This design was run with modified .lib files in place of the original ASAP7 PDK's. Gate delays, capacitances and power were changed (see the excerpt below), so these are not the results of the original ASAP7. The PDK's .lef, .gds and wire RC files are unchanged.

[src/rtl/axis_deci_fifo.sv]
// rtl/axis_deci_fifo.sv - decimating capture of strobed FIR samples into a fall-through AXI-Stream FIFO
module axis_deci_fifo #(
    parameter int DATA_WIDTH   = 32,
    parameter int DECI_W       = 16,
    parameter int FIFO_DEPTH_L = 4
) (
    input  logic                    a_clk,
    input  logic                    a_resetn,
    input  logic                    next_dv,
    input  logic [DATA_WIDTH-1:0]   S_AXIS_tdata,
    input  logic                    S_AXIS_tvalid,
    input  logic [DECI_W-1:0]       deci,
    output logic [DATA_WIDTH-1:0]   M_AXIS_tdata,
    output logic                    M_AXIS_tvalid,
    input  logic                    M_AXIS_tready,
    output logic [FIFO_DEPTH_L:0]   fill_level,
    output logic                    overflow,
    input  logic                    clear_overflow
);
    localparam int DEPTH = 1 << FIFO_DEPTH_L;
    localparam logic [FIFO_DEPTH_L:0] FULL_CNT = DEPTH[FIFO_DEPTH_L:0];

    logic                    sync1_q, sync2_q, prev_q;
    logic                    live_q, armed_q, armed_d;
    logic [DECI_W-1:0]       cnt_q, cnt_d, deci_m1;
    logic [FIFO_DEPTH_L-1:0] wr_q, rd_q;
    logic [FIFO_DEPTH_L:0]   count_q, count_d;
    logic                    ovf_q, ovf_d;
    logic [DATA_WIDTH-1:0]   mem_q [DEPTH];
    logic                    event_w, hit_w, push_w, pop_w, full_w, wr_en_w;

    // A strobe already high at reset release must be seen low once before any edge counts.
    assign armed_d = armed_q | (live_q & ~sync1_q);
    assign event_w = sync2_q & ~prev_q & armed_q;

    assign deci_m1 = (deci == '0) ? '0 : deci - 1'b1;
    assign hit_w   = (cnt_q >= deci_m1);
    assign push_w  = event_w & S_AXIS_tvalid & hit_w;

    assign M_AXIS_tvalid = (count_q != '0);
    assign M_AXIS_tdata  = M_AXIS_tvalid ? mem_q[rd_q] : '0;
    assign fill_level    = count_q;
    assign overflow      = ovf_q;

    assign full_w  = (count_q == FULL_CNT);
    assign pop_w   = M_AXIS_tvalid & M_AXIS_tready;
    assign wr_en_w = push_w & (~full_w | pop_w);

    always_comb begin
        cnt_d = cnt_q;
        if (event_w) begin
            if (!S_AXIS_tvalid || hit_w) begin
                cnt_d = '0;
            end else begin
                cnt_d = cnt_q + 1'b1;
            end
        end
    end

    always_comb begin
        count_d = count_q;
        case ({wr_en_w, pop_w})
            2'b10:   count_d = count_q + 1'b1;
            2'b01:   count_d = count_q - 1'b1;
            default: count_d = count_q;
        endcase
    end

    // A drop in the same cycle as a clear wins, so no overflow is ever lost.
    assign ovf_d = (ovf_q & ~clear_overflow) | (push_w & full_w & ~pop_w);

    always_ff @(posedge a_clk or negedge a_resetn) begin
        if (!a_resetn) begin
            sync1_q <= 1'b0;
            sync2_q <= 1'b0;
            prev_q  <= 1'b0;
            live_q  <= 1'b0;
            armed_q <= 1'b0;
            cnt_q   <= '0;
            wr_q    <= '0;
            rd_q    <= '0;
            count_q <= '0;
            ovf_q   <= 1'b0;
        end else begin
            sync1_q <= next_dv;
            sync2_q <= sync1_q;
            prev_q  <= sync2_q;
            live_q  <= 1'b1;
            armed_q <= armed_d;
            cnt_q   <= cnt_d;
            count_q <= count_d;
            ovf_q   <= ovf_d;
            if (wr_en_w) begin
                wr_q <= wr_q + 1'b1;
            end
            if (pop_w) begin
                rd_q <= rd_q + 1'b1;
            end
        end
    end

    always_ff @(posedge a_clk) begin
        if (wr_en_w) begin
            mem_q[wr_q] <= S_AXIS_tdata;
        end
    end
endmodule

[config.mk]
export PLATFORM = asap7
export DESIGN_NAME = axis_deci_fifo
export DESIGN_NICKNAME = d
export VERILOG_FILES = /design/src/rtl/axis_deci_fifo.sv
export SDC_FILE = /design/constraint.sdc
export NUM_CORES = 1
export LEC_CHECK = 0
export ABC_AREA = 0
export BC_NLDM_LIB_FILES = /design/modified/asap7sc7p5t_AO_RVT_FF_nldm_211120.lib /design/modified/asap7sc7p5t_INVBUF_RVT_FF_nldm_220122.lib /design/modified/asap7sc7p5t_OA_RVT_FF_nldm_211120.lib /design/modified/asap7sc7p5t_SIMPLE_RVT_FF_nldm_211120.lib /design/modified/asap7sc7p5t_SEQ_RVT_FF_nldm_220123.lib
export BUFFER_PORTS_ARGS = -buffer_cell BUFx2_ASAP7_75t_R
export CAP_MARGIN = 40
export CORE_ASPECT_RATIO = 0.8
export CORE_UTILIZATION = 25
export CORNER = BC
export DETAILED_ROUTE_END_ITERATION = 16
export GPL_TIMING_DRIVEN = 0
export PLACE_DENSITY = 0.52
export SYNTH_ARGS = -nofsm -noshare
export SYNTH_HDL_FRONTEND = slang
export SYNTH_SLANG_ARGS = --single-unit
[constraint.sdc]
# times in ps, capacitances in fF
create_clock -name a_clk -period 906 [get_ports a_clk]
set_input_delay 181.2 -clock a_clk [delete_from_list [all_inputs] [get_ports a_clk]]
set_output_delay 181.2 -clock a_clk [all_outputs]
set_load 1 [all_outputs]
[asap7_excerpts/config.mk]
# From asap7/config.mk (excerpt)
# The design's config.mk overrides what is set with ?=.
export DONT_USE_CELLS          = *x1p*_ASAP7* *xp*_ASAP7*
export DONT_USE_CELLS          += SDF* ICG*
export PLACE_DENSITY ?= 0.60
export MIN_ROUTING_LAYER       ?= M2
export MIN_CLK_ROUTING_LAYER   ?= M4
export MAX_ROUTING_LAYER       ?= M7
[asap7_excerpts/tech.lef]
# From asap7/lef/asap7_tech_1x_201209.lef (excerpt)
LAYER M1
  TYPE ROUTING ;
  DIRECTION VERTICAL ;
  PITCH 0.036 ;
  WIDTH 0.018 ;
END M1
LAYER M2
  TYPE ROUTING ;
  DIRECTION HORIZONTAL ;
  WIDTH 0.018 ;
  PITCH 0.045 0.036 ;
END M2
LAYER M3
  TYPE ROUTING ;
  DIRECTION VERTICAL ;
  PITCH 0.036 ;
  WIDTH 0.018 ;
END M3
LAYER M4
  TYPE ROUTING ;
  DIRECTION HORIZONTAL ;
  PITCH 0.048 ;
  WIDTH 0.024 ;
END M4
LAYER M5
  TYPE ROUTING ;
  DIRECTION VERTICAL ;
  PITCH 0.048 ;
  WIDTH 0.024 ;
END M5
LAYER M6
  TYPE ROUTING ;
  DIRECTION HORIZONTAL ;
  PITCH 0.064 ;
  WIDTH 0.032 ;
END M6
LAYER M7
  TYPE ROUTING ;
  DIRECTION VERTICAL ;
  PITCH 0.064 ;
  WIDTH 0.032 ;
  TYPE ROUTING ;
  DIRECTION VERTICAL ;
END M7
# From asap7/lef/asap7sc7p5t_28_R_1x_220121a.lef (excerpt)
SITE asap7sc7p5t
  CLASS CORE ;
  SIZE 0.054 BY 0.270 ;
END asap7sc7p5t
[asap7_excerpts/setRC.tcl]
# From asap7/setRC.tcl (excerpt)
# kohm/um and fF/um, for estimates until the routed wires are extracted.
set_layer_rc -layer M2 -resistance 4.62311E-02 -capacitance 1.84542E-01
set_layer_rc -layer M3 -resistance 3.63251E-02 -capacitance 1.53955E-01
set_layer_rc -layer M4 -resistance 2.03083E-02 -capacitance 1.89434E-01
set_layer_rc -layer M5 -resistance 1.93005E-02 -capacitance 1.71593E-01
set_layer_rc -layer M6 -resistance 1.18619E-02 -capacitance 1.76146E-01
set_layer_rc -layer M7 -resistance 1.25311E-02 -capacitance 1.47030E-01
set_wire_rc -signal -resistance 3.23151E-02 -capacitance 1.73323E-01
set_wire_rc -clock -resistance 5.13971E-02 -capacitance 1.44549E-01
[asap7_excerpts/modified/cells.lib]
/* modified .lib (not the original values) */
/* Excerpt of the modified library that the flow read. It holds, for a selection of cell families,
   the type with the most instances after synthesis of the first run. It also covers part of the
   worst setup path after synthesis of the first run. Delay tables are given for some arcs of that
   path, cut to the rows and columns near its slews and loads. Where several tables fit an arc's
   edges, the slowest sets its delay; tables that set no delay on this path are left out. The other
   tables are samples, cut to their first index points. Units and nominal conditions, the same in
   each file, are given once. Everything else is left out. */
/* /design/modified/asap7sc7p5t_AO_RVT_FF_nldm_211120.lib (modified) */
library (asap7sc7p5t_AO_RVT_FF_nldm_211120) {
  delay_model : table_lookup;
  capacitive_load_unit (1,ff);
  leakage_power_unit : "1pW";
  time_unit : "1ps";
  voltage_unit : "1V";
  input_threshold_pct_fall : 50;
  input_threshold_pct_rise : 50;
  nom_voltage : 0.77;
  output_threshold_pct_fall : 50;
  output_threshold_pct_rise : 50;
  slew_lower_threshold_pct_fall : 10;
  slew_lower_threshold_pct_rise : 10;
  slew_upper_threshold_pct_fall : 90;
  slew_upper_threshold_pct_rise : 90;
  lu_table_template (delay_template_7x7_x1) {
    variable_1 : input_net_transition;
    variable_2 : total_output_net_capacitance;
  }
  cell (AO21x1_ASAP7_75t_R) {
    area : 0.08748;
    leakage_power () {
      value : 155.829;
    }
    pin (Y) {
      direction : output;
      function : "(A1 * A2) + (B)";
    }
    pin (A1) {
      direction : input;
      capacitance : 0.452606;
    }
    pin (A2) {
      direction : input;
      capacitance : 0.462946;
    }
    pin (B) {
      direction : input;
      capacitance : 0.463158;
    }
  }
  cell (AO31x2_ASAP7_75t_R) {
    area : 0.23328;
    pin (Y) {
      direction : output;
      function : "(A1 * A2 * A3) + (B)";
      timing () {
        related_pin : "A2";
        timing_sense : positive_unate;
        timing_type : combinational;
        cell_fall (delay_template_7x7_x1) {
          index_1 ("10, 20");
          index_2 ("1.44, 2.88");
          values ( \
            "16.595, 18.9924", \
            "18.8294, 21.2433" \
          );
        }
      }
    }
    pin (A1) {
      direction : input;
      capacitance : 0.902725;
    }
    pin (A2) {
      direction : input;
      capacitance : 0.845099;
    }
    pin (A3) {
      direction : input;
      capacitance : 0.837748;
    }
    pin (B) {
      direction : input;
      capacitance : 0.727059;
    }
  }
}
/* /design/modified/asap7sc7p5t_INVBUF_RVT_FF_nldm_220122.lib (modified) */
library (asap7sc7p5t_INVBUF_RVT_FF_nldm_211120) {
  lu_table_template (delay_template_7x7_x1) {
    variable_1 : input_net_transition;
    variable_2 : total_output_net_capacitance;
  }
  cell (BUFx2_ASAP7_75t_R) {
    area : 0.0729;
    leakage_power () {
      value : 135.687;
    }
    pin (Y) {
      direction : output;
      function : "A";
    }
    pin (A) {
      direction : input;
      capacitance : 0.478945;
    }
  }
  cell (BUFx3_ASAP7_75t_R) {
    area : 0.08748;
    pin (Y) {
      direction : output;
      function : "A";
      timing () {
        related_pin : "A";
        timing_sense : positive_unate;
        timing_type : combinational;
        cell_fall (delay_template_7x7_x1) {
          index_1 ("5, 10, 20");
          index_2 ("2.88, 5.76");
          values ( \
            "14.8886, 17.8223", \
            "16.6329, 19.5592", \
            "19.9598, 22.8917" \
          );
        }
      }
    }
    pin (A) {
      direction : input;
      capacitance : 0.575616;
    }
  }
  cell (INVx1_ASAP7_75t_R) {
    area : 0.04374;
    leakage_power () {
      value : 36.5301;
    }
    pin (Y) {
      direction : output;
      function : "!A";
      timing () {
        related_pin : "A";
        timing_sense : negative_unate;
        timing_type : combinational;
        cell_fall (delay_template_7x7_x1) {
          index_1 ("10, 20, 40");
          index_2 ("0.72, 1.44, 2.88");
          values ( \
            "5.73312, 7.69861, 11.0286", \
            "7.21816, 9.85539, 13.9281", \
            "9.07049, 12.6262, 18.1335" \
          );
        }
      }
    }
    pin (A) {
      direction : input;
      capacitance : 0.690553;
    }
  }
}
/* /design/modified/asap7sc7p5t_OA_RVT_FF_nldm_211120.lib (modified) */
library (asap7sc7p5t_OA_RVT_FF_nldm_211120) {
  lu_table_template (delay_template_7x7_x1) {
    variable_1 : input_net_transition;
    variable_2 : total_output_net_capacitance;
  }
  power_lut_template (power_template_7x7_x1) {
    variable_1 : input_transition_time;
    variable_2 : total_output_net_capacitance;
  }
  cell (OA211x2_ASAP7_75t_R) {
    area : 0.11664;
    pin (Y) {
      direction : output;
      function : "(A1 * B * C) + (A2 * B * C)";
      timing () {
        related_pin : "A2";
        timing_sense : positive_unate;
        timing_type : combinational;
        cell_fall (delay_template_7x7_x1) {
          index_1 ("10, 20, 40, 80");
          index_2 ("1.44, 2.88, 5.76");
          values ( \
            "39.1054, 43.7304, 51.2862", \
            "44.1837, 48.8091, 56.2821", \
            "53.543, 58.1305, 65.6424", \
            "67.5149, 72.3836, 80.27" \
          );
        }
      }
    }
    pin (A1) {
      direction : input;
      capacitance : 0.519519;
    }
    pin (A2) {
      direction : input;
      capacitance : 0.547602;
    }
    pin (B) {
      direction : input;
      capacitance : 0.419536;
    }
    pin (C) {
      direction : input;
      capacitance : 0.429371;
    }
  }
  cell (OA21x2_ASAP7_75t_R) {
    area : 0.10206;
    leakage_power () {
      value : 155.095;
    }
    pin (Y) {
      direction : output;
      function : "(A1 * B) + (A2 * B)";
      internal_power () {
        related_pin : "B";
        when : "(!A1 * A2)";
        rise_power (power_template_7x7_x1) {
          index_1 ("5, 10, 20");
          index_2 ("1.44, 2.88");
          values ( \
            "0.168036, 0.175812", \
            "0.16347, 0.17073", \
            "0.159789, 0.164985" \
          );
        }
      }
    }
    pin (A1) {
      direction : input;
      capacitance : 0.593623;
    }
    pin (A2) {
      direction : input;
      capacitance : 0.62255;
    }
    pin (B) {
      direction : input;
      capacitance : 0.610868;
    }
  }
}
/* /design/modified/asap7sc7p5t_SIMPLE_RVT_FF_nldm_211120.lib (modified) */
library (asap7sc7p5t_SIMPLE_RVT_FF_nldm_250407) {
  lu_table_template (delay_template_7x7) {
    variable_1 : input_net_transition;
    variable_2 : total_output_net_capacitance;
  }
  power_lut_template (power_template_7x7) {
    variable_1 : input_transition_time;
    variable_2 : total_output_net_capacitance;
  }
  cell (AND2x2_ASAP7_75t_R) {
    area : 0.08748;
    cell_leakage_power : 94.1312;
    leakage_power () {
      value : 94.1312;
    }
    pin (Y) {
      direction : output;
      function : "(A * B)";
    }
    pin (A) {
      direction : input;
      capacitance : 0.401524;
    }
    pin (B) {
      direction : input;
      capacitance : 0.409678;
    }
  }
  cell (AND3x1_ASAP7_75t_R) {
    area : 0.08748;
    pin (Y) {
      direction : output;
      function : "(A * B * C)";
      timing () {
        related_pin : "C";
        timing_sense : positive_unate;
        timing_type : combinational;
        cell_rise (delay_template_7x7) {
          index_1 ("20, 40, 80");
          index_2 ("0.72, 1.44");
          values ( \
            "32.8745, 37.3881", \
            "35.8624, 40.5021", \
            "40.4898, 45.2506" \
          );
        }
      }
    }
    pin (A) {
      direction : input;
      capacitance : 0.463859;
    }
    pin (B) {
      direction : input;
      capacitance : 0.434837;
    }
    pin (C) {
      direction : input;
      capacitance : 0.458246;
    }
  }
  cell (FAx1_ASAP7_75t_R) {
    area : 0.20412;
    cell_leakage_power : 132.341;
    leakage_power () {
      value : 132.341;
    }
    pin (CON) {
      direction : output;
      function : "(!A * !B) + (!A * !CI) + (!B * !CI)";
      timing () {
        related_pin : "CI";
        timing_sense : negative_unate;
        timing_type : combinational;
        when : "(!A * B)";
        cell_rise (delay_template_7x7) {
          index_1 ("10, 20, 40");
          index_2 ("0.72, 1.44, 2.88");
          values ( \
            "22.4993, 28.3993, 39.914", \
            "27.1527, 33.0263, 44.5529", \
            "34.7868, 41.9291, 54.1412" \
          );
        }
      }
    }
    pin (SN) {
      direction : output;
      function : "(A * B * !CI) + (A * !B * CI) + (!A * B * CI) + (!A * !B * !CI)";
    }
    pin (A) {
      direction : input;
      capacitance : 1.55289;
    }
    pin (B) {
      direction : input;
      capacitance : 1.7039;
    }
    pin (CI) {
      direction : input;
      capacitance : 1.25498;
    }
  }
  cell (NAND2x1_ASAP7_75t_R) {
    area : 0.08748;
    cell_leakage_power : 117.567;
    leakage_power () {
      value : 117.567;
    }
    pin (Y) {
      direction : output;
      function : "(!A) + (!B)";
      timing () {
        related_pin : "B";
        timing_sense : negative_unate;
        timing_type : combinational;
        cell_rise (delay_template_7x7) {
          index_1 ("5, 10, 20");
          index_2 ("1.44, 2.88");
          values ( \
            "10.0576, 14.8554", \
            "11.9988, 16.8071", \
            "15.5364, 20.8904" \
          );
        }
      }
      internal_power () {
        related_pin : "B";
        rise_power (power_template_7x7) {
          index_1 ("5, 10, 20");
          index_2 ("0.72, 1.44, 2.88");
          values ( \
            "0.274532, 0.300152, 0.323594", \
            "0.250389, 0.272617, 0.298472", \
            "0.241854, 0.255152, 0.272991" \
          );
        }
      }
    }
    pin (A) {
      direction : input;
      capacitance : 0.755286;
    }
    pin (B) {
      direction : input;
      capacitance : 0.756385;
    }
  }
  cell (NOR2x1_ASAP7_75t_R) {
    area : 0.08748;
    cell_leakage_power : 45.4142;
    leakage_power () {
      value : 45.4142;
    }
    pin (Y) {
      direction : output;
      function : "(!A * !B)";
      timing () {
        related_pin : "A";
        timing_sense : negative_unate;
        timing_type : combinational;
        cell_rise (delay_template_7x7) {
          index_1 ("5, 10, 20");
          index_2 ("0.72, 1.44");
          values ( \
            "7.61952, 9.74092", \
            "8.98815, 11.1773", \
            "10.7514, 13.3614" \
          );
        }
      }
    }
    pin (A) {
      direction : input;
      capacitance : 0.904235;
    }
    pin (B) {
      direction : input;
      capacitance : 0.916478;
    }
  }
  cell (OR3x1_ASAP7_75t_R) {
    area : 0.08748;
    cell_leakage_power : 75.719;
    leakage_power () {
      value : 75.719;
    }
    pin (Y) {
      direction : output;
      function : "(A) + (B) + (C)";
    }
    pin (A) {
      direction : input;
      capacitance : 0.490271;
    }
    pin (B) {
      direction : input;
      capacitance : 0.45989;
    }
    pin (C) {
      direction : input;
      capacitance : 0.484701;
    }
  }
  cell (OR5x1_ASAP7_75t_R) {
    area : 0.11664;
    pin (Y) {
      direction : output;
      function : "(A) + (B) + (C) + (D) + (E)";
      timing () {
        related_pin : "E";
        timing_sense : positive_unate;
        timing_type : combinational;
        cell_fall (delay_template_7x7) {
          index_1 ("5, 10, 20");
          index_2 ("0.72, 1.44");
          values ( \
            "37.81, 41.6201", \
            "38.8127, 42.6133", \
            "40.558, 44.3616" \
          );
        }
      }
    }
    pin (A) {
      direction : input;
      capacitance : 0.425505;
    }
    pin (B) {
      direction : input;
      capacitance : 0.391858;
    }
    pin (C) {
      direction : input;
      capacitance : 0.390355;
    }
    pin (D) {
      direction : input;
      capacitance : 0.39066;
    }
    pin (E) {
      direction : input;
      capacitance : 0.421237;
    }
  }
  cell (TIEHIx1_ASAP7_75t_R) {
    area : 0.04374;
    cell_leakage_power : 1.34916;
    leakage_power () {
      value : 1.34916;
    }
    pin (H) {
      direction : output;
      function : "1";
    }
  }
  cell (XNOR2x2_ASAP7_75t_R) {
    area : 0.16038;
    cell_leakage_power : 189.869;
    leakage_power () {
      value : 189.869;
    }
    pin (Y) {
      direction : output;
      function : "(A * B) + (!A * !B)";
      timing () {
        related_pin : "B";
        timing_sense : non_unate;
        timing_type : combinational;
        cell_rise (delay_template_7x7) {
          index_1 ("10, 20, 40");
          index_2 ("1.44, 2.88");
          values ( \
            "25.2277, 27.8564", \
            "28.2835, 30.9105", \
            "32.4614, 35.0912" \
          );
        }
      }
    }
    pin (A) {
      direction : input;
      capacitance : 1.09306;
    }
    pin (B) {
      direction : input;
      capacitance : 1.02448;
    }
  }
}
/* /design/modified/asap7sc7p5t_SEQ_RVT_FF_nldm_220123.lib (modified) */
library (asap7sc7p5t_SEQ_RVT_FF_nldm_220123) {
  lu_table_template (delay_template_7x7) {
    variable_1 : input_net_transition;
    variable_2 : total_output_net_capacitance;
  }
  power_lut_template (passive_power_template_7x1) {
    variable_1 : input_transition_time;
  }
  cell (DFFHQNx1_ASAP7_75t_R) {
    area : 0.2916;
    leakage_power () {
      value : 180.838;
    }
    pin (QN) {
      direction : output;
      function : "IQN";
      timing () {
        related_pin : "CLK";
        timing_sense : non_unate;
        timing_type : rising_edge;
        cell_rise (delay_template_7x7) {
          index_1 ("5, 10");
          index_2 ("0.72, 1.44, 2.88");
          values ( \
            "37.1304, 40.7948, 46.7862", \
            "38.8606, 42.4812, 48.4794" \
          );
        }
      }
    }
    pin (CLK) {
      direction : input;
      capacitance : 0.443708;
      internal_power () {
        when : "(!D * !QN)";
        fall_power (passive_power_template_7x1) {
          index_1 ("5, 10");
          values ( \
            "0.613148, 0.608199" \
          );
        }
      }
    }
    pin (D) {
      direction : input;
      capacitance : 0.528147;
    }
    ff (IQN,IQNN) {
      clocked_on : "CLK";
      next_state : "!D";
    }
  }
}
(results with the modified .lib)
# == Word-level counts from Yosys, hierarchy flattened ==
# Memory sizes are Yosys's and may differ from the RTL's.
# Index checks and enable logic that the tools add are counted.
# W data, S select, Z words.
# word_totals
reg_bits,35
ram_bits,512
out_inout_bits,39
n_memories,1
# classes
n_addsub,6
order_cmp,1
eq_ne,3
muxes,6
bitwise_logic,18
n_reduce_logical,5
# mem_list
memory,depth,width,read_ports,rd_ports_with_merged_regs,wr,line_no,source
mem_q,16,32,1,0,1,29,logic [DATA_WIDTH-1:0] mem_q [DEPTH];
# ops
operator,count
$mux W16,2
$mux W32,1
$add A16 B1 Y16 const B,1
$ge A16 B16 Y1,1
$logic_not A16 Y1,1
$sub A16 B1 Y16 const B,1
$and A1 B1 Y1,10
$pmux W5 S2,1
$add A4 B1 Y4 const B,2
$add A5 B1 Y5 const B,1
$eq A5 B5 Y1 const B,1
$not A1 Y1,5
$reduce_bool A5 Y1,1
$sub A5 B1 Y5 const B,1
$or A1 B1 Y1,3
$eq A2 B1 Y1 const B,1
$eq A2 B2 Y1 const B,1
$mux W1,2
$reduce_bool A2 Y1,1
$logic_not A1 Y1,1
$logic_or A1 B1 Y1,1

# == Logic depth before layout (Yosys ltp) ==
# Gate-level depths: netlist of the first run.
# depth
depth_word,8
mapped_depth,17

# == Worst setup path before layout of the first run ==
# OpenSTA, ideal clock, no wires.
# synth_timing
kind,in2reg
start,input port deci[1]
end,register count_q[4] (netlist: fill_level[4])
arrival_ps,606.8
path_slack_ps,283.0
cell_stages,16
path_cell_list,BUFx3 OR5x1 OA211x2 OA21x2 OA21x2 OR5x1 OR5x1 AO31x2 BUFx6f NAND2x1 INVx1 FAx1 AND3x1 INVx1 OA21x2 XNOR2x2
# synth_via
elab_chain_cells,7
word_cells_on_any_way,10
cone_classes,1 x add/sub; 1 x order compare; 2 x eq/ne; 2 x mux; 2 x bitwise; 2 x reduce/logical
# synth_lines
element,line_no,source
from (decl),12,"input logic [DECI_W-1:0] deci,"
$sub A16 B1 Y16 or $logic_not A16 Y1 (tied branches),36,assign deci_m1 = (deci == '0) ? '0 : deci - 1'b1;
$mux W16 *,36,
$ge A16 B16 Y1 *,37,assign hit_w = (cnt_q >= deci_m1);
$and A1 B1 Y1 *,38,assign push_w = event_w & S_AXIS_tvalid & hit_w;
$and A1 B1 Y1 *,47,assign wr_en_w = push_w & (~full_w | pop_w);
$eq A2 B1 Y1 or $eq A2 B2 Y1 (tied branches),62,"case ({wr_en_w, pop_w})"
$pmux W5 S2 or $reduce_bool A2 Y1 (tied branches),-,
to (signal assigned),91,count_q <= count_d;
to (decl),27,"logic [FIFO_DEPTH_L:0] count_q, count_d;"
# Mark *: on every way between the ends. The rest lies on a longest branch, timed or not.
# A chain may end at the register's enable or synchronous reset.

# == Worst setup path after layout of the first run ==
# layout_timing
start,register rd_q[0]
end,output port M_AXIS_tdata[18]
# layout_via
elab_chain_cells,2
# layout_lines
element,line_no,source
from (decl),26,"logic [FIFO_DEPTH_L-1:0] wr_q, rd_q;"
from (signal assigned),97,rd_q <= rd_q + 1'b1;
$mem_v2 Z16 W32,-,
$mux W32,41,assign M_AXIS_tdata = M_AXIS_tvalid ? mem_q[rd_q] : '0;
to (decl),13,"output logic [DATA_WIDTH-1:0] M_AXIS_tdata,"
# Every way passes these cells.

# == Use of the excerpt's cells after synthesis of the first run ==
# synth_cell_usage
cell,count,area_um2
OA21x2,638,65.114
NAND2x1,612,53.538
DFFHQNx1,512,149.299
BUFx2,219,15.965
AO21x1,190,16.621
AND2x2,186,16.271
INVx1,145,6.342
OA211x2,132,15.396
OR3x1,99,8.661
BUFx3,55,4.811
AND3x1,42,3.674
XNOR2x2,17,2.726
OR5x1,11,1.283
NOR2x1,8,0.700
AO31x2,2,0.467
FAx1,1,0.204
TIEHIx1,1,0.044
types not in the excerpt (20),191,31.580
total,3061,392.698

# == Slew, load and delay along the worst setup path after synthesis of the first run ==
# OpenSTA, ideal clock, no wires.
# synth_path_start
kind,in2reg
port_arrival_ps,181.2
# synth_arcs
cell,arc,edge_in_out,input_slew_ps,output_load_fF,cell_delay_ps
BUFx3,A to Y,fall to fall,0.0,5.16,15.5
OR5x1,A to Y,fall to fall,12.7,2.10,38.4
OA211x2,A2 to Y,fall to fall,22.4,0.59,42.6
OA21x2,A1 to Y,fall to fall,15.4,0.59,29.5
OA21x2,A1 to Y,fall to fall,10.1,0.39,27.0
OR5x1,D to Y,fall to fall,9.2,0.42,36.6
OR5x1,E to Y,fall to fall,11.6,1.27,42.0
AO31x2,A2 to Y,fall to fall,17.5,2.70,20.4
BUFx6f,A to Y,fall to fall,10.8,6.03,16.6
NAND2x1,B to Y,fall to rise,9.3,1.70,12.6
INVx1,A to Y,rise to fall,21.0,2.40,12.8
FAx1,CI to CON,fall to rise,15.9,2.02,35.7
AND3x1,C to Y,rise to rise,58.9,0.69,37.9
INVx1,A to Y,rise to fall,16.8,0.62,6.4
OA21x2,A2 to Y,fall to fall,7.3,0.93,27.6
XNOR2x2,B to Y,fall to rise,11.5,0.53,24.0
# synth_capture
arrival_ps,606.8
required_ps,889.8
path_slack_ps,283.0

(results with the modified .lib)
==> flow_metrics.env, run 1 <==
export IMPL_grt_pass1_vias=23530
export IMPL_leakage_nw=432.0
export IMPL_netlist_area_um2=392.7
export IMPL_gp_congestion=0.5876
export IMPL_io_pins=93
export IMPL_cts_resized=0
export IMPL_busiest_layer="M2"
export IMPL_drive_gt1_frac=0.4487
export IMPL_htreeDepth=1
export IMPL_yosysTopAreaCell="DFFHQNx1"
export IMPL_avgRoutedWirePerCell_um=3.224
export IMPL_dr_total_vias=27940
export IMPL_endpoint_kind="primary output"
export IMPL_holdCritPathClass="reg2reg"
export IMPL_fmax_mhz=1550
export IMPL_outcome="complete, no violations"
export IMPL_fin_nets=3238
export IMPL_pre_cts_ws_ps=247.7
export IMPL_drv_cap=0
export IMPL_critical_path_required_ps=725
export IMPL_max_slew_worst_pin_slew_ps=130.9
export IMPL_grt_use_m2=0.2009
export IMPL_fin_setup_tns_ps=0
export IMPL_period_needed_ps=645.3
export IMPL_place_area_um2=407.7
export IMPL_dieHeight_um=37.45
export IMPL_final_max_slew_violation_count=0
export IMPL_fin_cells=3533
export IMPL_peakVddDrop_v=0.003023
export IMPL_synth_warnings=1
export IMPL_ant_nets=0
export IMPL_design_die_area_um2=1734
export IMPL_antenna_cells=0
export IMPL_total_power_mw=2.869
export IMPL_fill_cells=6935
export IMPL_clk_latency_ps=75
export IMPL_postCtsSetupBuffers=0
export IMPL_syn_inst=3061
export IMPL_clock_sinks=547
export IMPL_initialDrtViolationCount=472
export IMPL_synthArstFlopShare=0.06399
export IMPL_io_buffers=55
export IMPL_ys_ff_latch=547
export IMPL_ys_flop_type="DFFHQNx1"
export IMPL_whs_ps=37.08
export IMPL_yosysSeqAreaShare=0.4140
export IMPL_root_buffer="BUFx16f"
export IMPL_utilization=0.2735
export IMPL_ys_top_cells_by_area="DFFHQNx1, OA21x2, NAND2x1, AO21x1, AND2x2"
export IMPL_hpwl_um=8851
export IMPL_core_um2=1554
export IMPL_cts_buffer_depth=3
export IMPL_track_usage=0.07595
export IMPL_timing_final_crit_share=0.7122
export IMPL_first_pass_iters=4
export IMPL_design_area_um2=425.1
export IMPL_grt_start_max_net_pins=36
export IMPL_path_class="reg2out"
export IMPL_hold_buffers=0
export IMPL_syn2layout_area_growth_pct=8.246
export IMPL_cts_buffers=30
export IMPL_placed_cells=3477
export IMPL_tritoncts="done"
export IMPL_wl_um=11390
export IMPL_critPathMaxFanout=10
export IMPL_initial_core_util=0.2527
export IMPL_rsz0062_at_grt="no"
export IMPL_gr_usage_m4=0.01745
export IMPL_yosysUniqueCellTypes=37
export IMPL_post_drt_via_cell_ratio=7.909
export IMPL_cp_start_kind="flip-flop"
export IMPL_synth_avg_cell_area_um2=0.1283
export IMPL_die_w_um=46.31
export IMPL_clock_skew_ps=8.722
export IMPL_grt_pass1_wl_um=15760
export IMPL_cts_clk_slew_worst_paths_ps=16
export IMPL_drc=0
export IMPL_setup_viol=0
export IMPL_core_rowCount=130
export IMPL_setup_slack_ps=260.7
export IMPL_synth_top_cell_area_share=0.3802
export IMPL_arrival_ps=464
export IMPL_m3_usage=0.1421
export IMPL_hold_violations=0
export IMPL_maxSlewHeadroom=0.5908
export IMPL_p_per_area_nw_per_um2=6750
export IMPL_grt_ovfl_total=0
layer usage:
layer | part of all wire | up-vias | routed length, um
M1 | - | 10370 | -
M3 | 0.44 | 1236 | 5035
M6 | 0 | 0 | 0
M5 | 0.021 | 0 | 237
M7 | 0 | - | 0
M4 | 0.071 | 120 | 808
M2 | 0.47 | 16220 | 5307
sequential cells by signal, indices dropped and copies added, names as in the netlist, 4 cells and up:
signal      flops
mem_q         512
cnt_q          16
fill_level      5
rd_q            4
wr_q            4
cells in the mapped netlist, types with 3 or more instances:
| master | count |
|---|---|
| AND2x2 | 186 |
| AND3x1 | 42 |
| AO21x1 | 190 |
| AO221x1 | 3 |
| AO22x1 | 3 |
| AO32x1 | 5 |
| BUFx2 | 219 |
| BUFx3 | 55 |
| BUFx6f | 24 |
| DFFASRHQNx1 | 35 |
| DFFHQNx1 | 512 |
| INVx1 | 145 |
| NAND2x1 | 612 |
| NOR2x1 | 8 |
| NOR3x1 | 4 |
| OA211x2 | 132 |
| OA21x2 | 638 |
| OA31x2 | 3 |
| OAI21x1 | 37 |
| OR2x2 | 45 |
| OR3x1 | 99 |
| OR4x1 | 17 |
| OR5x1 | 11 |
| XNOR2x2 | 17 |
cells in the final DEF (no fill, tap or decap), types with 3 or more instances in the layout:
cell type / synthesis / layout
DFFHQNx1: 512 / 512
OA31x2: 3 / 3
AO32x1: 5 / 5
TIEHIx1: 1 / 36
INVx1: 145 / 145
DFFASRHQNx1: 35 / 35
INVx2: 0 / 5
AND3x1: 42 / 42
AO21x1: 190 / 190
AO22x1: 3 / 3
OA211x2: 132 / 132
OA21x2: 638 / 638
XNOR2x2: 17 / 17
OR4x1: 17 / 17
BUFx24: 0 / 33
NOR3x1: 4 / 4
INVx3: 0 / 6
OR2x2: 45 / 45
OR3x1: 99 / 99
OAI21x1: 37 / 37
BUFx16f: 0 / 3
NAND2x1: 612 / 612
BUFx6f: 24 / 24
BUFx2: 219 / 276
OR5x1: 11 / 11
NOR2x1: 8 / 8
INVx5: 0 / 3
BUFx3: 55 / 55
AND2x2: 186 / 186
AO221x1: 3 / 3
critical path: stages (launching register included):
cell         delay (ps)
DFFASRHQNx1          54
BUFx2                35
BUFx2                37
BUFx2                38
BUFx2                36
BUFx2                34
OA211x2              47
OA211x2              38
OA21x2               36
BUFx2                19
final timing paths:
check | slack (ps) | cells past startpoint | endpoint | startpoint
max | 261 | 9 | M_AXIS_tdata[18] | rd_q[0]
min | 37 | 1 | sync2_q | sync1_q
max reg2reg | 414 | 14 | fill_level[4] | cnt_q[6]
min reg2reg | 37 | 1 | sync2_q | sync1_q
max in group asynchronous | 745 | 1 | rd_q[0] | a_resetn
min in group asynchronous | 118 | 1 | fill_level[2] | a_resetn
where the power goes:
part           switching, mW  internal (mW)  leakage (nW)
clock                  0.315          0.741          26.7
sequential            0.0110          0.760          80.5
combinational          0.591          0.451           325
total                  0.917           1.95           432
layout make-up:
cell class | instances | area (um2) | area share
Multi-Input combinational cell | 2068 | 199.2 | 0.4687
Clock inverter | 15 | 1.385 | 0.003258
Sequential cell | 547 | 162.6 | 0.3824
Timing Repair Buffer | 55 | 4.010 | 0.009432
Tie cell | 36 | 1.575 | 0.003704
Buffer | 300 | 24.51 | 0.05766
Tap cell | 326 | 9.506 | 0.02236
Inverter | 145 | 6.342 | 0.01492
Clock buffer | 41 | 15.95 | 0.03752
logic make-up (layout without fill, tap and decap cells):
kind of cell	after synthesis	in the layout	share of synthesized area
AND/OR/NAND/NOR	1027	1027	0.2311
AO/OA/AOI/OAI	1020	1020	0.2676
flip-flops	547	547	0.4140
adder cells (fa/ha/maj)	2	2	0.0008539
buffers and inverters	445	556	0.07856
XOR/XNOR	19	19	0.007760
other	1	36	0.0001114
Power figures use the tool's default switching activity.
==> run 2: changes to the inputs <==
--- a/config.mk
+++ b/config.mk
@@ -5,7 +5,7 @@
 export SDC_FILE = /design/constraint.sdc
 export NUM_CORES = 1
 export LEC_CHECK = 0
-export ABC_AREA = 0
+export ABC_AREA = 1
 export BC_NLDM_LIB_FILES = /design/modified/asap7sc7p5t_AO_RVT_FF_nldm_211120.lib /design/modified/asap7sc7p5t_INVBUF_RVT_FF_nldm_220122.lib /design/modified/asap7sc7p5t_OA_RVT_FF_nldm_211120.lib /design/modified/asap7sc7p5t_SIMPLE_RVT_FF_nldm_211120.lib /design/modified/asap7sc7p5t_SEQ_RVT_FF_nldm_220123.lib
 export BUFFER_PORTS_ARGS = -buffer_cell BUFx2_ASAP7_75t_R
 export CAP_MARGIN = 40
@@ -14,7 +14,7 @@
 export CORNER = BC
 export DETAILED_ROUTE_END_ITERATION = 16
 export GPL_TIMING_DRIVEN = 0
-export PLACE_DENSITY = 0.52
+export PLACE_DENSITY = 0.53
 export SYNTH_ARGS = -nofsm -noshare
 export SYNTH_HDL_FRONTEND = slang
 export SYNTH_SLANG_ARGS = --single-unit
==> constraint.sdc (replaced) <==
# times in ps, capacitances in fF
create_clock -name a_clk -period 585 [get_ports a_clk]
set_input_delay 117 -clock a_clk [delete_from_list [all_inputs] [get_ports a_clk]]
set_output_delay 117 -clock a_clk [all_outputs]
set_load 1 [all_outputs]
(results with the modified .lib)
==> flow_metrics.env, run 2 <==
export IMPL_root_buffer="BUFx16f"
export IMPL_avgRoutedWirePerCell_um=3.560
export IMPL_clock_sinks=547
export IMPL_syn_inst=3728
export IMPL_yosysTopAreaCell="DFFHQNx1"
export IMPL_post_drt_via_cell_ratio=8.121
export IMPL_ys_flop_type="DFFHQNx1"
export IMPL_fin_nets=3911
export IMPL_grt_pass1_vias=28590
export IMPL_die_w_um=50.84
export IMPL_design_die_area_um2=2088
export IMPL_path_class="reg2out"
export IMPL_fill_cells=8407
export IMPL_drc=0
export IMPL_synth_top_cell_area_share=0.3130
export IMPL_critical_path_required_ps=468
export IMPL_setup_viol=0
export IMPL_top_register="mem_q"
export IMPL_worstReg2RegEnd="fill_level[4]"
export IMPL_synthArstFlopShare=0.06399
export IMPL_ys_top_cells_by_area="DFFHQNx1, AOI21x1, NAND3x1, NOR3x1, INVx1"
export IMPL_cts_buffer_depth=3
export IMPL_final_max_slew_violation_count=0
export IMPL_critPathMaxFanout=10
export IMPL_timing_final_crit_share=0.9540
export IMPL_yosysSeqAreaShare=0.3408
export IMPL_cts_buffers=31
export IMPL_place_area_um2=493.4
export IMPL_regToRegSetupSlack_ps=182
export IMPL_utilization=0.2691
export IMPL_design_area_um2=510.2
export IMPL_leakage_nw=460.3
export IMPL_synth_warnings=1
export IMPL_yosysUniqueCellTypes=39
export IMPL_antenna_cells=0
export IMPL_first_pass_iters=4
export IMPL_regArea_um2=162.6
export IMPL_outcome="complete, no violations"
export IMPL_postCtsSetupBuffers=0
export IMPL_worstSetupStartpoint="rd_q[0]"
export IMPL_core_rowCount=144
export IMPL_io_pins=93
export IMPL_cp_start_kind="flip-flop"
export IMPL_fin_cells=4242
export IMPL_drive_gt1_frac=0.1680
export IMPL_dieHeight_um=41.07
export IMPL_drv_cap=0
export IMPL_maxSlewHeadroom=0.5741
export IMPL_synth_avg_cell_area_um2=0.1280
export IMPL_clock_skew_ps=8.973
export IMPL_track_usage=0.08348
export IMPL_grt_pass1_wl_um=20490
export IMPL_fmax_mhz=1792
export IMPL_endpoint_kind="primary output"
export IMPL_synth_commonest_cells="INVx1, AOI21x1, DFFHQNx1, NAND2x1, BUFx2"
export IMPL_final_cell_mix="INVx1, AOI21x1, DFFHQNx1"
export IMPL_final_common_cell="INVx1"
export IMPL_syn2layout_area_growth_pct=6.951
export IMPL_hold_violations=0
export IMPL_cts_clk_slew_worst_paths_ps=14
export IMPL_hpwl_um=11300
export IMPL_gp_congestion=0.5952
export IMPL_max_slew_worst_pin_slew_ps=136.3
export IMPL_grt_start_max_net_pins=36
export IMPL_clk_latency_ps=77
export IMPL_worstReg2RegStart="fill_level[2]"
export IMPL_placed_cells=4184
export IMPL_arrival_ps=441
export IMPL_rr_worst_depth=13
export IMPL_fin_setup_tns_ps=0
export IMPL_grt_ovfl_total=0
export IMPL_dr_total_vias=34450
export IMPL_synth_most_common_cell="INVx1"
export IMPL_multi_input_area_um2=256.3
export IMPL_peakVddDrop_v=0.004817
export IMPL_rsz0062_at_grt="no"
export IMPL_largest_register_ffs=512
export IMPL_period_needed_ps=558.1
export IMPL_initialDrtViolationCount=713
export IMPL_holdCritPathClass="reg2reg"
export IMPL_io_buffers=60
export IMPL_p_per_area_nw_per_um2=10960
export IMPL_tritoncts="done"
export IMPL_wl_um=15100
export IMPL_ys_ff_latch=547
export IMPL_cp_endpoint="M_AXIS_tdata[8]"
export IMPL_initial_core_util=0.2516
export IMPL_netlist_area_um2=477.0
export IMPL_core_um2=1896
export IMPL_htreeDepth=1
export IMPL_ant_nets=0
-- run 2: changes by cell type after synthesis, moves of 40 or more --
cell,change
AO221x1,+111
OR2x2,-44
AOI221x1,+40
AOI21x1,+572
NAND2x1,-310
NOR2x1,+252
INVx1,+522
OR3x1,-98
NOR3x1,+232
AND2x2,-183
NAND3x1,+238
OA21x2,-522
OA211x2,-109
BUFx2,+60
-- run 2: logic make-up after synthesis --
| logic type | share of synthesized area |
|---|---|
| and+or+nand+nor | 0.2711 |
| AOI/OAI and AO/OA | 0.2610 |
| buffers and inverters | 0.1219 |
| DFF | 0.3408 |
| xor gates and xnor gates | 0.004707 |
| adders and majority gates | 0.0004279 |
| other | 0.00009170 |
-- run 2: where the power goes --
group          switching [mW]  leakage (nW)  internal (mW)  total, mW
registers              0.0577          87.9           1.29       1.35
logic                    1.58           347           1.06       2.64
clock network           0.511          25.6           1.09       1.60
-- run 2: worst max-delay path, stage by stage, from the launching register on --
cell	delay [ps]
DFFASRHQNx1	43
BUFx2	26
INVx1	34
NOR2x2	38
BUFx2	35
BUFx2	38
BUFx2	39
AOI221x1	23
AO221x1	37
AOI21x1	13
BUFx2	18
-- run 2: routing by layer --
metal	GRT usage	wire [um]	vias up
M1	-	-	12300
M2	0.2251	6800	20010
M3	0.1510	6567	1992
M4	0.02444	1534	149
M5	0.007558	197	2
M6	0	3	0
M7	0	0	-
-- run 2: how the worst min path moves through the flow --
stage,slack [ps],cells past startpoint,from,to
global route,30,1,next_dv,sync1_q
detailed placement,35,1,sync2_q,prev_q
global placement,34,1,sync2_q,prev_q
CTS,27,1,next_dv,sync1_q
floorplan,34,1,sync2_q,prev_q
finish,35,1,sync2_q,prev_q
-- run 2: final cells by class --
type	instances	share of cell area
multi-input combinational	2152	0.5024
sequential	547	0.3187
inverter	670	0.05756
buffer	358	0.05639
clock buffer	41	0.02981
tap	361	0.02063
timing repair buffer	60	0.008574
tie	36	0.003087
clock inverter	17	0.002858
-- run 2: per-stage QoR --
stage	worst slack (ps)	total power, mW	hold WS [ps]
3_5_place_dp	8.396	3.999	34.98
6_report	26.89	5.593	35.11
4_1_cts	7.173	5.575	26.64
3_3_place_gp	9.485	3.998	34.38
2_1_floorplan	107.7	3.186	34.05
5_1_grt	13.97	5.723	30.35
-- run 2: repair_timing --
| action | 4_1_cts | 5_1_grt |
|---|---|---|
| hold buffers | 0 | 0 |
| resized for setup | 0 | 1 |
| setup endpoints to repair | 0 | 8 |
==> run 3: changes to the inputs <==
--- a/config.mk
+++ b/config.mk
@@ -10,11 +10,12 @@
 export BUFFER_PORTS_ARGS = -buffer_cell BUFx2_ASAP7_75t_R
 export CAP_MARGIN = 40
 export CORE_ASPECT_RATIO = 0.8
+export CORE_MARGIN = 1.2
 export CORE_UTILIZATION = 25
 export CORNER = BC
 export DETAILED_ROUTE_END_ITERATION = 16
 export GPL_TIMING_DRIVEN = 0
-export PLACE_DENSITY = 0.53
+export PLACE_DENSITY = 0.52
 export SYNTH_ARGS = -nofsm -noshare
 export SYNTH_HDL_FRONTEND = slang
 export SYNTH_SLANG_ARGS = --single-unit
==> constraint.sdc (replaced) <==
# times in ps, capacitances in fF
create_clock -name a_clk -period 710 [get_ports a_clk]
set_input_delay 142 -clock a_clk [delete_from_list [all_inputs] [get_ports a_clk]]
set_output_delay 142 -clock a_clk [all_outputs]
set_load 1 [all_outputs]
(results with the modified .lib)
==> flow_metrics.env, run 3 (synthesized netlist as in run 2, its figures left out) <==
export IMPL_grt_ovfl_total=0
export IMPL_clock_sinks=547
export IMPL_utilization=0.2687
export IMPL_peakVddDrop_v=0.003796
export IMPL_critPathMaxFanout=10
export IMPL_largest_register_ffs=512
export IMPL_design_die_area_um2=2125
export IMPL_cp_start_kind="flip-flop"
export IMPL_max_slew_worst_pin_slew_ps=127.3
export IMPL_core_rowCount=144
export IMPL_track_usage=0.08314
export IMPL_cts_clk_slew_worst_paths_ps=16
export IMPL_grt_pass1_wl_um=20580
export IMPL_endpoint_kind="primary output"
export IMPL_grt_start_max_net_pins=36
export IMPL_io_pins=93
export IMPL_total_power_mw=4.573
export IMPL_grt_pass1_vias=28500
export IMPL_ant_nets=0
export IMPL_first_pass_iters=4
export IMPL_p_per_area_nw_per_um2=8977
export IMPL_final_cell_mix="INVx1, AOI21x1, DFFHQNx1"
export IMPL_die_w_um=51.24
export IMPL_hpwl_um=11400
export IMPL_hold_buffers=0
export IMPL_dieHeight_um=41.47
export IMPL_maxSlewHeadroom=0.6022
export IMPL_drv_cap=0
export IMPL_syn2layout_area_growth_pct=6.801
export IMPL_outcome="complete, no violations"
export IMPL_core_um2=1896
export IMPL_tritoncts="done"
export IMPL_cts_buffer_depth=3
export IMPL_fin_setup_tns_ps=0
export IMPL_initialDrtViolationCount=667
export IMPL_gp_congestion=0.6061
export IMPL_htreeDepth=1
export IMPL_leakage_nw=459.2
export IMPL_timing_final_crit_share=0.8577
export IMPL_final_common_cell="INVx1"
export IMPL_fmax_mhz=1642
export IMPL_clk_latency_ps=77
export IMPL_post_drt_via_cell_ratio=8.100
export IMPL_fin_nets=3911
export IMPL_root_buffer="BUFx16f"
export IMPL_cts_resized=0
export IMPL_period_needed_ps=608.9
export IMPL_avgRoutedWirePerCell_um=3.593
export IMPL_hold_violations=0
export IMPL_drc=0
export IMPL_drive_gt1_frac=0.1667
export IMPL_whs_ps=34.56
export IMPL_final_max_slew_violation_count=0
export IMPL_arrival_ps=467
export IMPL_top_register="mem_q"
export IMPL_critical_path_required_ps=568
export IMPL_fill_cells=8411
export IMPL_clock_skew_ps=6.964
export IMPL_rsz0062_at_grt="no"
export IMPL_setup_viol=0
export IMPL_cts_buffers=31
export IMPL_antenna_cells=0
export IMPL_wl_um=15230
export IMPL_initial_core_util=0.2516
export IMPL_holdCritPathClass="reg2reg"
export IMPL_postCtsSetupBuffers=0
export IMPL_io_buffers=60
export IMPL_path_class="reg2out"
export IMPL_dr_total_vias=34320
==> run 3: changes by cell type in the layout (fill, tap and decap cells not counted), sizes merged <==
| cell | change |
|---|---|
| CKINVDC | +1 |
| INV | -7 |
| BUF | +1 |
==> run 3: stage by stage <==
step	instances	cell area (um2)	setup WS (ps)
after floorplan	3763	478.5	207.7
after global placement	4184	493.4	108.8
after detailed placement	4184	493.4	106.7
after CTS	4237	509.4	105.2
after global routing	4237	509.4	88.96
final	4237	509.4	101.1
==> run 3: per-layer routing <==
| metal | vias to the layer above | wire, um | track usage |
|---|---|---|---|
| M6 | 0 | 0 | 0 |
| M2 | 19800 | 6846 | 0.2216 |
| M1 | 12290 | - | - |
| M5 | 2 | 241 | 0.008453 |
| M4 | 162 | 1582 | 0.02635 |
| M3 | 2068 | 6553 | 0.1500 |
| M7 | - | 0 | 0 |
==> run 3: path summary, 6_finish.rpt <==
check                              start  slack (ps)  cells after the start         endpoint
max                              rd_q[0]         101                     10  M_AXIS_tdata[0]
min                              sync2_q          35                      1           prev_q
max reg2reg                fill_level[2]         300                     13    fill_level[4]
min reg2reg                      sync2_q          35                      1           prev_q
max in group asynchronous       a_resetn         594                      1          wr_q[2]
min in group asynchronous       a_resetn          83                      1    fill_level[3]
==> run 3: layout make-up <==
cell class	instances	area [um2]	area share
Sequential cell	547	162.6	0.3191
Clock buffer	42	14.96	0.02936
Tap cell	361	10.53	0.02066
Tie cell	36	1.575	0.003091
Clock inverter	11	1.050	0.002061
Multi-Input combinational cell	2152	256.3	0.5030
Timing Repair Buffer	60	4.374	0.008586
Buffer	358	28.77	0.05647
Inverter	670	29.36	0.05764
==> run 3: critical path, cell delays in order, from the launching register on <==
cell,delay [ps]
DFFASRHQNx1,42
BUFx2,26
INVx1,36
NOR2x1,53
BUFx2,42
BUFx2,36
BUFx2,44
AOI221x1,22
AO221x1,34
AOI21x1,17
BUFx2,22
==> run 3: report_power, final <==
part	total (mW)	internal, mW	switching (mW)
logic	2.18	0.873	1.31
clock network	1.28	0.876	0.406
registers	1.11	1.06	0.0472
